## src/rtl/common_dffram_wrctrl.sv

```systemverilog
// Write-port controller for the DFF RAM: round-robin sharing of the single
// write port between two requesters, plus a clear sweep that fills every
// entry with CLEAR_VALUE after reset and on request.
module common_dffram_wrctrl #(
  parameter int unsigned                RAM_DATA_WIDTH = 1,
  parameter int unsigned                RAM_ADDR_WIDTH = 1,
  parameter logic [RAM_DATA_WIDTH-1:0]  CLEAR_VALUE    = '0
) (
  input  logic                      clk,
  input  logic                      reset,
  input  logic                      clear_req,
  output logic                      clear_busy,
  input  logic                      req0_valid,
  input  logic [RAM_ADDR_WIDTH-1:0] req0_addr,
  input  logic [RAM_DATA_WIDTH-1:0] req0_data,
  output logic                      req0_ready,
  input  logic                      req1_valid,
  input  logic [RAM_ADDR_WIDTH-1:0] req1_addr,
  input  logic [RAM_DATA_WIDTH-1:0] req1_data,
  output logic                      req1_ready,
  output logic [RAM_ADDR_WIDTH-1:0] ram_addra,
  output logic                      ram_ena,
  output logic                      ram_wea,
  output logic [RAM_DATA_WIDTH-1:0] ram_dina
);

  typedef enum logic {
    S_CLEAR = 1'b0,
    S_RUN   = 1'b1
  } state_t;

  // All-ones address is the last entry (DEPTH-1).
  localparam logic [RAM_ADDR_WIDTH-1:0] LAST_ADDR = '1;

  state_t                      r_state;
  logic [RAM_ADDR_WIDTH-1:0]   r_cnt;
  logic                        r_ptr;      // 0: requester 0 has priority
  logic                        r_ram_en;
  logic [RAM_ADDR_WIDTH-1:0]   r_ram_addr;
  logic [RAM_DATA_WIDTH-1:0]   r_ram_din;

  state_t                      w_state_nxt;
  logic [RAM_ADDR_WIDTH-1:0]   w_cnt_nxt;
  logic                        w_ptr_nxt;
  logic                        w_en_nxt;
  logic [RAM_ADDR_WIDTH-1:0]   w_addr_nxt;
  logic [RAM_DATA_WIDTH-1:0]   w_din_nxt;
  logic                        w_grant0;
  logic                        w_grant1;
  logic                        w_rdy0;
  logic                        w_rdy1;

  // A lone requester always wins; with both valid the pointer decides.
  assign w_grant0 = !req1_valid || !r_ptr;
  assign w_grant1 = !req0_valid ||  r_ptr;

  assign clear_busy = (r_state == S_CLEAR);
  assign req0_ready = w_rdy0;
  assign req1_ready = w_rdy1;
  assign ram_addra  = r_ram_addr;
  assign ram_ena    = r_ram_en;
  assign ram_wea    = r_ram_en;
  assign ram_dina   = r_ram_din;

  // Next-state, arbitration and next RAM-port values.
  always_comb begin
    w_state_nxt = r_state;
    w_cnt_nxt   = r_cnt;
    w_ptr_nxt   = r_ptr;
    w_en_nxt    = 1'b0;
    w_addr_nxt  = r_ram_addr;
    w_din_nxt   = r_ram_din;
    w_rdy0      = 1'b0;
    w_rdy1      = 1'b0;
    case (r_state)
      S_CLEAR: begin
        w_en_nxt   = 1'b1;
        w_addr_nxt = r_cnt;
        w_din_nxt  = CLEAR_VALUE;
        w_cnt_nxt  = r_cnt + RAM_ADDR_WIDTH'(1);
        if (r_cnt == LAST_ADDR) begin
          w_state_nxt = S_RUN;
        end
      end
      S_RUN: begin
        if (clear_req) begin
          w_state_nxt = S_CLEAR;
          w_cnt_nxt   = '0;
        end else begin
          w_rdy0 = req0_valid && w_grant0;
          w_rdy1 = req1_valid && w_grant1;
          if (w_rdy0) begin
            w_en_nxt   = 1'b1;
            w_addr_nxt = req0_addr;
            w_din_nxt  = req0_data;
            w_ptr_nxt  = 1'b1;
          end else if (w_rdy1) begin
            w_en_nxt   = 1'b1;
            w_addr_nxt = req1_addr;
            w_din_nxt  = req1_data;
            w_ptr_nxt  = 1'b0;
          end
        end
      end
    endcase
  end

  // Control state: FSM state, sweep counter and priority pointer.
  always_ff @(posedge clk) begin
    if (reset) begin
      r_state <= S_CLEAR;
      r_cnt   <= '0;
      r_ptr   <= 1'b0;
    end else begin
      r_state <= w_state_nxt;
      r_cnt   <= w_cnt_nxt;
      r_ptr   <= w_ptr_nxt;
    end
  end

  // Registered RAM write port; address/data hold when no write is issued.
  always_ff @(posedge clk) begin
    if (reset) begin
      r_ram_en   <= 1'b0;
      r_ram_addr <= '0;
      r_ram_din  <= '0;
    end else begin
      r_ram_en   <= w_en_nxt;
      r_ram_addr <= w_addr_nxt;
      r_ram_din  <= w_din_nxt;
    end
  end

endmodule

```

## config.mk

```make
export PLATFORM = ihp-sg13g2
export DESIGN_NAME = common_dffram_wrctrl
export DESIGN_NICKNAME = d
export VERILOG_FILES = /design/src/rtl/common_dffram_wrctrl.sv
export SDC_FILE = /design/constraint.sdc
export NUM_CORES = 1
export LEC_CHECK = 0
export ABC_AREA = 1
export BUFFER_PORTS_ARGS = -buffer_cell sg13g2_buf_2
export CELL_PAD_IN_SITES_DETAIL_PLACEMENT = 0
export CELL_PAD_IN_SITES_GLOBAL_PLACEMENT = 2
export CORE_AREA = 20 20 83 86
export CTS_CLUSTER_DIAMETER = 150
export DETAILED_ROUTE_END_ITERATION = 10
export DIE_AREA = 0 0 103 106
export MAX_ROUTING_LAYER = Metal4
export PLACE_DENSITY_LB_ADDON = 0.1
export SYNTH_ARGS = -nofsm -noshare
export SYNTH_HDL_FRONTEND = slang
export SYNTH_SLANG_ARGS = --single-unit
```

## constraint.sdc

```tcl
create_clock -name clk -period 0.8 [get_ports clk]
set_clock_uncertainty 0.05 [all_clocks]
set_input_delay 0.16 -clock clk [delete_from_list [all_inputs] [get_ports clk]]
set_output_delay 0.16 -clock clk [all_outputs]
set_load 0.05 [all_outputs]
```

# Word level (Yosys, flattened, before mapping)
# Cells that the tools add are included.
# word_totals
register_bits	6
input_bits	9
wordCells	45
# classes
add_sub_neg	1
eq_ne	3
muxes	23
bitwise_logic	2
n_reduce_logical	10
# op_table
operator	count
$mux W1	18
$pmux W1 S2	5
$ne A2 B2 Y1 const B	2
$logic_not A1 Y1	3
$ne A3 B1 Y1 const B	1
$reduce_and A3 Y1	1
$logic_and A1 B1 Y1	2
$logic_or A1 B1 Y1	2
$not A1 Y1	2
$reduce_and A2 Y1	1
$reduce_bool A2 Y1	1
$add A1 B1 Y1 const B	1

# Depth between registers and ports, before layout
# Gate-level depths: netlist of run 1.
# depth
word_depth	7
mapped_depth	7

# Worst setup path before layout of run 1
# OpenSTA, ideal clock, no wires.
# synth_timing
path_type	reg-to-output
from	register r_state
to	output req1_ready
arrival_time_ps	641
setup_slack_ps	-51
stages_incl_launch_ff	3
cell_sequence	dfrbpq_1 > nand2_2 > a21oi_1
# synth_via
elab_chain_cells	1
# synth_lines
element	line	rtl
start: declaration	35	state_t r_state;
start signal: assignment	115	r_state <= w_state_nxt;
$mux W1	75	case (r_state)
end: declaration	20	output logic req1_ready,
# No other way between the ends.

# Worst setup path in the final report of run 1
# layout_timing
from	register r_ptr
to	output req0_ready
# layout_via
elab_chain_cells	5
# layout_lines
element	line	rtl
start: declaration	37	logic r_ptr;
start signal: assignment	117	r_ptr <= w_ptr_nxt;
$logic_not A1 Y1	54	assign w_grant0 = !req1_valid || !r_ptr;
$logic_or A1 B1 Y1	54	
$logic_and A1 B1 Y1	90	w_rdy0 = req0_valid && w_grant0;
$mux W1	86	if (clear_req) begin
$mux W1	75	
end: declaration	16	output logic req0_ready,
# No other way between the ends.

==> impl_metrics.json, run 1 <==
{
  "status": "finished with violations",
  "violations": "setup timing",
  "taps": 0,
  "cts.clk_slew.worst_paths_ps": 40,
  "drtPass1Iterations": 3,
  "cp.depth": 4,
  "power.density_mw_per_mm2": 758,
  "ant_nets": 0,
  "io_pins": 16,
  "rows": 16,
  "reg2reg_slack_ps": 0,
  "hold_ws_ps": 124,
  "cap_viol_max_count": 0,
  "clockBufferDepth": 2,
  "numCtsBuffers": 3,
  "clock_latency_ps": 140,
  "synth_compound_area_share_pct": 13.0,
  "n_antenna_cell": 0,
  "yosys.area_share.xor_xnor_pct": 0,
  "rsz0062_at_grt": "yes",
  "whs_path_depth": 2,
  "seq_area_um2": 298,
  "reg2regPathDepth": 5,
  "synthMuxAreaShare_pct": 0,
  "critical_path_class": "reg -> out",
  "die_h_um": 106,
  "hp-class": "in -> reg",
  "yosys.area.top_type": "dfrbpq_1",
  "drt-vias-per-instance": 4.47,
  "crit_required_ps": 590,
  "routed_wl_um": 1490,
  "synth_top_area_share_pct": 45.8,
  "hold_viol": 0,
  "die_w_um": 103,
  "rr_startpoint": "r_state",
  "fp.dieArea_mm2": 0.0109,
  "switching_share_pct": 22.4,
  "dp_hpwl_um": 1270,
  "setup_viol": 3,
  "critical_path_arrival_ps": 630,
  "fin_ws_ps": -38.1,
  "final_nets": 89,
  "clock-root-buffer": "buf_2",
  "synth_area_um2": 642,
  "cp-end-kind": "primary output",
  "cp-startpoint": "r_ptr",
  "p_sw_uw": 163,
  "clkSinkCount": 6,
  "avgSynthCellArea_um2": 13.7,
  "antenna_found_initial": 0,
  "synth_cell_types": 16,
  "critPathMaxStageDelay_ps": 190,
  "dp_slack_ps": -21.1,
  "synth_area_leaders": "dfrbpq_1 (46%), nand2_1 (11%), a21oi_1 (7.1%), nand3_1 (5.6%), nand2_2 (5.1%)",
  "crit_fanout": 4,
  "peakVddDrop_mv": 3.81,
  "r2r-end": "ram_dina",
  "drv_fanout": 0,
  "max-slew-margin-rel_pct": 95.3,
  "p_clk_share_pct": 19.2,
  "avgRoutedWirePerCell_um": 19.1,
  "fmax_mhz": 1190,
  "crit_end": "req0_ready",
  "grt-ovfl-total": 0,
  "crit_chain": "nand2_2, nand2_2, nor2_2, buf_8",
  "netlist_instances": 47,
  "cts_tree": "done",
  "seq_area_frac_synth_pct": 45.8,
  "crit_slowest_cell": "dfrbpq_2",
  "gp_congestion": 0.581,
  "crit_buf_inv": 1,
  "multi_input_comb_area_um2": 292,
  "combPwrFrac_pct": 19.7,
  "drc_errors": 0,
  "fin_crit_sh_pct": 105,
  "worst_slew_pin_slew_ps": 117,
  "cpMostUsedCell": "nand2_2",
  "port_buffers": 15,
  "via_count": 349,
  "finalPower_uw": 724,
  "syn_to_final_growth_pct": 48.9,
  "drive_gt1_share_pct": 39.7,
  "grt_pass1_vias": 391,
  "leakage_uw": 0.178,
  "grt_first_pass_wirelength_um": 2370,
  "core_mm2": 0.00377,
  "synth_comb_area_leader": "simple AND/OR/NAND/NOR gates",
  "num-fill-cells": 282,
  "crit_family": "flip-flops",
  "htree_levels": 1,
  "period_minus_slack_ps": 838,
  "grt_max_degree": 6,
  "drtIter0Drc": 24,
  "intPower_uw": 562,
  "power_frac_seq_pct": 61.1,
  "synth-simple-area-share_pct": 31.1,
  "cp-start-kind": "flip-flop",
  "yosysWarnings": 1,
  "maxSlewViolCount": 0,
  "initial_core_util_pct": 17.0,
  "grtUsageTotal_pct": 3.05,
  "ys_ff_latch": 6
}
[how the worst min path moves through the flow]
| stage | slack (ps) | startpoint | endpoint |
|---|---|---|---|
| 2_1_floorplan | 160 | reset | r_state |
| 3_3_place_gp | 230 | r_cnt | r_cnt |
| 3_5_place_dp | 230 | r_cnt | r_cnt |
| 4_1_cts | 120 | reset | r_state |
| 5_1_grt | 130 | reset | r_state |
| 6_report | 120 | reset | ram_dina |
[registers in the layout, indices dropped and copies added, names as in the netlist]
signal,cells
ram_dina,1
ram_addra,1
r_ptr,1
ram_ena,1
r_cnt,1
r_state,1
[per-layer routing]
layer	routed length [µm]	GRT usage [%]
Metal5	0	-
Metal3	653	3.75
Metal2	833	5.10
Metal4	5	0
[worst reg2reg max path: stages (launching register included)]
cell and delay, ps:
dfrbpq_2 200, nand2_2 90, buf_1 100, a21oi_2 80, nand3_1 90, a21oi_1 70
[cell families (layout without fill, tap and decap cells)]
logic type | count (synthesis) | after routing
AOI/OAI and AO/OA | 8 | 8
buffers and inverters | 8 | 34
DFF | 6 | 6
other | 1 | 6
and+or+nand+nor | 24 | 24
[power by group through the flow]
stage | sequential (µW) | combinational, µW | clock [µW]
floorplan | 461 | 63.2 | 0
global placement | 446 | 131 | 0
detailed placement | 445 | 131 | 0
finish | 442 | 143 | 139
CTS | 442 | 145 | 148
global route | 444 | 156 | 158
[area by class of cell]
cell class / count / share of cell area, %
Sequential cell: 6 / 31.1
Inverter: 7 / 5.31
Timing Repair Buffer: 24 / 25.6
Tie cell: 6 / 4.55
Multi-Input combinational cell: 32 / 30.6
Clock buffer: 3 / 2.85
[per-stage QoR]
step | instances | cell area, µm² | utilization [%] | setup TNS, ps
after floorplan | 52 | 684 | - | 0
after global placement | 73 | 864 | 22.9 | -31.3
after detailed placement | 73 | 864 | 22.9 | -32.8
after CTS | 77 | 947 | 25.1 | -132
after global routing | 78 | 956 | 25.3 | -299
final | 78 | 956 | 25.3 | -70.8
[synth_stat cells]
| cell type | instances |
|---|---|
| a21oi_1 | 5 |
| nand2_2 | 3 |
| nor2_1 | 4 |
| inv_1 | 4 |
| dfrbpq_1 | 6 |
| nand3_1 | 4 |
| buf_1 | 1 |
| nor2_2 | 1 |
| nand2_1 | 10 |
| o21ai_1 | 1 |
| inv_4 | 2 |
| nand2b_1 | 1 |
| nor2b_1 | 1 |
| tiehi | 1 |
| inv_2 | 1 |
| a21oi_2 | 2 |
[layout by cell type (no fill, tap or decap)]
cell and count:
a21oi_2 3, nor2_1 4, inv_2 1, inv_4 2
nand3_1 4, dfrbpq_1 4, buf_1 9, buf_2 15
nor2_2 1, tiehi 6, a21oi_1 4, nand2b_1 1
dfrbpq_2 2, o21ai_1 1, nand2_1 9, nand2_2 4
nor2b_1 1, inv_1 4, buf_8 3
[repair_timing]
item	CTS	global route
resized for setup	8	1
pin swaps	2	2
setup buffers	1	1
gates cloned	0	0
endpoints found under the setup margin	3	6
hold buffers	0	0
Power figures use the tool's default switching activity.
==> run 2: changes to the inputs <==
Settings changed: PLACE_DENSITY set to 0.54, PLACE_DENSITY_LB_ADDON 0.1 to not set.
==> impl_metrics.json, run 2 (synthesis gave the netlist of run 1 again) <==
{
  "mostFrequentLayoutCell": "buf_2",
  "dp_slack_ps": -19.1,
  "avgRoutedWirePerCell_um": 18.1,
  "power_frac_seq_pct": 61.1,
  "whs_path_depth": 2,
  "cp-end-kind": "primary output",
  "fin_ws_ps": -37.1,
  "clock_latency_ps": 140,
  "grt_first_pass_wirelength_um": 2300,
  "ant_nets": 0,
  "critical_path_class": "reg -> out",
  "final_cell_mix": "buf_2 (16), nand2_1 (8), buf_1 (8)",
  "period_minus_slack_ps": 837,
  "antenna_found_initial": 0,
  "drtIter0Drc": 6,
  "stdcell_count": 78,
  "n_antenna_cell": 0,
  "setup_viol": 2,
  "power.density_mw_per_mm2": 750,
  "taps": 0,
  "postCtsHoldBufs": 0,
  "reg2regPathDepth": 6,
  "cp-start-kind": "flip-flop",
  "fmax_mhz": 1190,
  "via_count": 338,
  "p_clk_share_pct": 19.0,
  "port_buffers": 15,
  "io_pins": 16,
  "hold_start": "reset",
  "crit_required_ps": 590,
  "dp_hpwl_um": 1230,
  "clkSinkCount": 6,
  "cts_tree": "done",
  "reg2reg_slack_ps": 10,
  "tns_ps": -58.8,
  "syn_to_final_growth_pct": 50.0,
  "fin_crit_sh_pct": 105,
  "gp_congestion": 0.627,
  "numCtsBuffers": 3,
  "leakage_uw": 0.175,
  "combPwrFrac_pct": 19.9,
  "routed_wl_um": 1410,
  "fp.dieArea_mm2": 0.0109,
  "drv_fanout": 0,
  "initial_core_util_pct": 17.0,
  "rr_startpoint": "r_ptr",
  "status": "finished with violations",
  "drc_errors": 0,
  "die_w_um": 103,
  "r2r-end": "ram_dina",
  "worstHoldEndpoint": "ram_dina",
  "postPlaceCellArea_um2": 856,
  "drt-vias-per-instance": 4.33,
  "core_mm2": 0.00377,
  "final_nets": 89,
  "cts.clk_slew.worst_paths_ps": 40,
  "cap_viol_max_count": 0,
  "grtUsageTotal_pct": 2.88,
  "violations": "setup timing",
  "clockBufferDepth": 2,
  "htree_levels": 1,
  "final_util_pct": 25.5,
  "grt_pass1_vias": 387,
  "drive_gt1_share_pct": 42.3,
  "clock-root-buffer": "buf_2",
  "postLayoutCellArea_um2": 963,
  "peakVddDrop_mv": 5.19,
  "rows": 16,
  "hp-class": "in -> reg",
  "drtPass1Iterations": 2,
  "critical_path_arrival_ps": 630,
  "die_h_um": 106,
  "rsz0062_at_grt": "yes",
  "maxSlewViolCount": 0,
  "grt_max_degree": 6,
  "grt-ovfl-total": 0,
  "max-slew-margin-rel_pct": 95.4,
  "intPower_uw": 562,
  "switching_share_pct": 22.2,
  "dp_cells": 72,
  "hold_viol": 0,
  "worst_slew_pin_slew_ps": 115,
  "num-fill-cells": 291,
  "p_sw_uw": 160,
  "crit_fanout": 4
}
run 2: critical path, cell delays in order (launching register included):
cell	delay [ps]
dfrbpq_1	190
nand2_2	60
nand2_2	60
nor2_2	80
buf_8	100
run 2: final cells by class:
type	count	area, µm²	share of cell area, %
Clock buffer	3	27.2	2.82
Tie cell	6	43.5	4.52
Multi-Input combinational cell	32	299	31.1
Sequential cell	6	296	30.7
Inverter	7	50.8	5.27
Timing Repair Buffer	24	247	25.6
run 2: worst max path at each step:
| stage | startpoint | end | slack (ps) | depth (start not counted) |
|---|---|---|---|---|
| 2_1_floorplan | r_state | ram_addra | 9 | 5 |
| 3_3_place_gp | req1_valid | req0_ready | -20 | 5 |
| 3_5_place_dp | req1_valid | req0_ready | -20 | 5 |
| 4_1_cts | r_state | req0_ready | -50 | 3 |
| 5_1_grt | r_ptr | req0_ready | -90 | 4 |
| 6_report | r_ptr | req0_ready | -40 | 4 |
run 2: timing repair:
action	4_1_cts	5_1_grt
cloned	0	0
gates resized for setup	7	4
pin swaps	3	1
setup buffers	2	1
endpoints found under the hold margin	0	0
setup endpoints to repair	3	6
run 2: power by group through the flow:
stage	clock, µW	combinational [µW]	sequential, µW
floorplan	0	63.2	461
global placement	0	128	446
detailed placement	0	127	446
CTS	142	139	442
global route	155	159	443
finish	137	144	442
run 2: per-stage QoR:
step	power [µW]	hold slack, ps
after floorplan	524	163
after global placement	575	230
after detailed placement	574	233
after CTS	723	118
after global routing	757	118
final	722	114
run 2: layer usage:
layer   track usage [%]  up-vias  routed length (µm)
Metal1                -      206                   -
Metal2             4.69      130                 730
Metal3             3.65        2                 677
Metal4                0        0                   2
Metal5                -        -                   0
==> run 3: changes to the inputs <==
Settings changed: ABC_AREA 1 to not set, PLACE_DENSITY 0.54 to 0.52.
Clock period 0.8 ns to 1.1 ns, I/O delays scaled along.
==> impl_metrics.json, run 3 <==
{
  "routed_wl_um": 1330,
  "peakVddDrop_mv": 1.90,
  "netlist_instances": 41,
  "crit_slowest_cell": "dfrbpq_1",
  "rows": 16,
  "power.density_mw_per_mm2": 624,
  "io_pins": 16,
  "ant_nets": 0,
  "grt_first_pass_wirelength_um": 2040,
  "synth_area_leaders": "dfrbpq_1 (49%), a21oi_1 (9.1%), nor2_1 (7.3%), and2_1 (4.5%), nor2b_2 (4.2%)",
  "status": "finished, final reports clean",
  "clock-root-buffer": "buf_2",
  "setup_viol": 0,
  "grt_pass1_vias": 330,
  "cts_tree": "done",
  "cp-start-kind": "flip-flop",
  "clock_latency_ps": 140,
  "leakage_uw": 0.183,
  "yosysWarnings": 1,
  "cp-end-kind": "primary output",
  "critical_path_class": "reg -> out",
  "core_mm2": 0.00377,
  "drive_gt1_share_pct": 32.8,
  "synth_top_area_share_pct": 48.9,
  "via_count": 296,
  "synth_area_um2": 601,
  "n_antenna_cell": 0,
  "drtIter0Drc": 14,
  "grt_max_degree": 7,
  "final_cell_mix": "buf_2 (17), a21oi_1 (6), dfrbpq_1 (6), tiehi (6), nor2_1 (5)",
  "dp_hpwl_um": 1120,
  "seq_area_frac_synth_pct": 48.9,
  "die_h_um": 106,
  "drtPass1Iterations": 3,
  "taps": 0,
  "synth_cell_types": 17,
  "dominantRegCellSynth": "dfrbpq_1",
  "drc_errors": 0,
  "rsz0062_at_grt": "no",
  "num-fill-cells": 285,
  "gp_congestion": 0.596,
  "fmax_mhz": 966,
  "initial_core_util_pct": 15.9,
  "fin_crit_sh_pct": 94.1,
  "mostFrequentLayoutCell": "buf_2",
  "crit_fanout": 5,
  "antenna_found_initial": 0,
  "htree_levels": 1,
  "critPathMaxStageDelay_ps": 180,
  "avgRoutedWirePerCell_um": 19.8,
  "cap_viol_max_count": 0,
  "max-slew-margin-rel_pct": 94.5,
  "port_buffers": 15,
  "final_nets": 78,
  "ys_ff_latch": 6,
  "drv_fanout": 0,
  "crit_chain": "nor2b_2, buf_1, and2_1, buf_2",
  "period_minus_slack_ps": 1040,
  "multi_input_comb_area_um2": 285,
  "fp.dieArea_mm2": 0.0109,
  "grtUsageTotal_pct": 2.61,
  "crit_required_ps": 830,
  "postCtsHoldBufs": 0,
  "hold_viol": 0,
  "grt-ovfl-total": 0,
  "cts.clk_slew.worst_paths_ps": 40,
  "tns_ps": 0,
  "hold_ws_ps": 187,
  "synth_commonest_cells": "a21oi_1 (6), dfrbpq_1 (6), nor2_1 (6)",
  "yosys.area.top_type": "dfrbpq_1",
  "avgSynthCellArea_um2": 14.6,
  "clkSinkCount": 6,
  "maxSlewViolCount": 0,
  "drt-vias-per-instance": 4.42,
  "critical_path_arrival_ps": 770,
  "worst_slew_pin_slew_ps": 139,
  "hp-class": "in -> reg",
  "seq_area_um2": 294,
  "syn_to_final_growth_pct": 39.9,
  "numCtsBuffers": 3,
  "clockBufferDepth": 2,
  "die_w_um": 103
}
==> run 3: changes by cell type in the layout (fill, tap and decap cells not counted), sizes merged, moves of 2 or more <==
cell	change
nand2	-10
buf	-5
inv	-5
and2	+3
nand3	-3
nor2b	+3
a22oi	+2
nor2	+2
==> run 3: where the power goes <==
group	switching (µW)	total, µW	internal [µW]
registers	5.69	321	315
clock network	50.1	104	53.6
logic	61.5	99.7	38.3
total	117	524	407
==> run 3: per-stage QoR <==
stage	instance area, µm²	total power, µW	std cells	util [%]	worst slack [ps]
global route	840	548	67	22.3	6.32
global placement	773	422	61	20.5	83.5
finish	840	524	67	22.3	64.9
CTS	800	527	64	21.2	4.30
detailed placement	773	421	61	20.5	86.3
floorplan	637	386	46	-	75.5
==> run 3: kinds of logic after synthesis <==
| kind of cell | after synthesis | synth area share, % |
|---|---|---|
| simple gates | 21 | 31.1 |
| compound gates | 10 | 15.7 |
| flops | 6 | 48.9 |
| buf+inv | 3 | 3.02 |
| other cells | 1 | 1.21 |
==> run 3: layout make-up <==
cell class / instances / area share, %
multi-input cells: 31 / 33.9
inverters: 2 / 1.30
tie cells: 6 / 5.18
flip-flops and latches: 6 / 35.0
clock buffers: 3 / 3.24
repair buffers: 19 / 21.4
==> run 3: layer usage <==
metal	vias up	part of all wire, %	wire length, µm	global-route usage [%]
Metal1	185	-	-	-
Metal2	109	53	707	4.23
Metal3	2	45	604	3.32
Metal4	0	1.3	17	0
Metal5	-	0	0	-
==> run 3: timing repair <==
| item | in CTS | in global routing |
|---|---|---|
| hold endpoints to repair | 0 | 0 |
| setup endpoints to repair | 0 | 1 |
| resized for setup | 0 | 3 |
| setup buffers | 0 | 3 |
==> run 3: critical path: cells and delay by family, from the launching register on <==
family	cells	cell delay (ps)
buffers and inverters	2	230
and+or+nand+nor	2	220
DFF	1	180
==> run 3: worst paths after layout <==
kind / start / endpoint / slack, ps / depth (start not counted)
worst max-delay path: r_state / req0_ready / 60 / 4
worst min-delay path: reset / ram_addra / 190 / 2
worst max register to register: r_state / ram_dina / 310 / 5
worst min register to register: ram_dina / ram_dina / 240 / 2
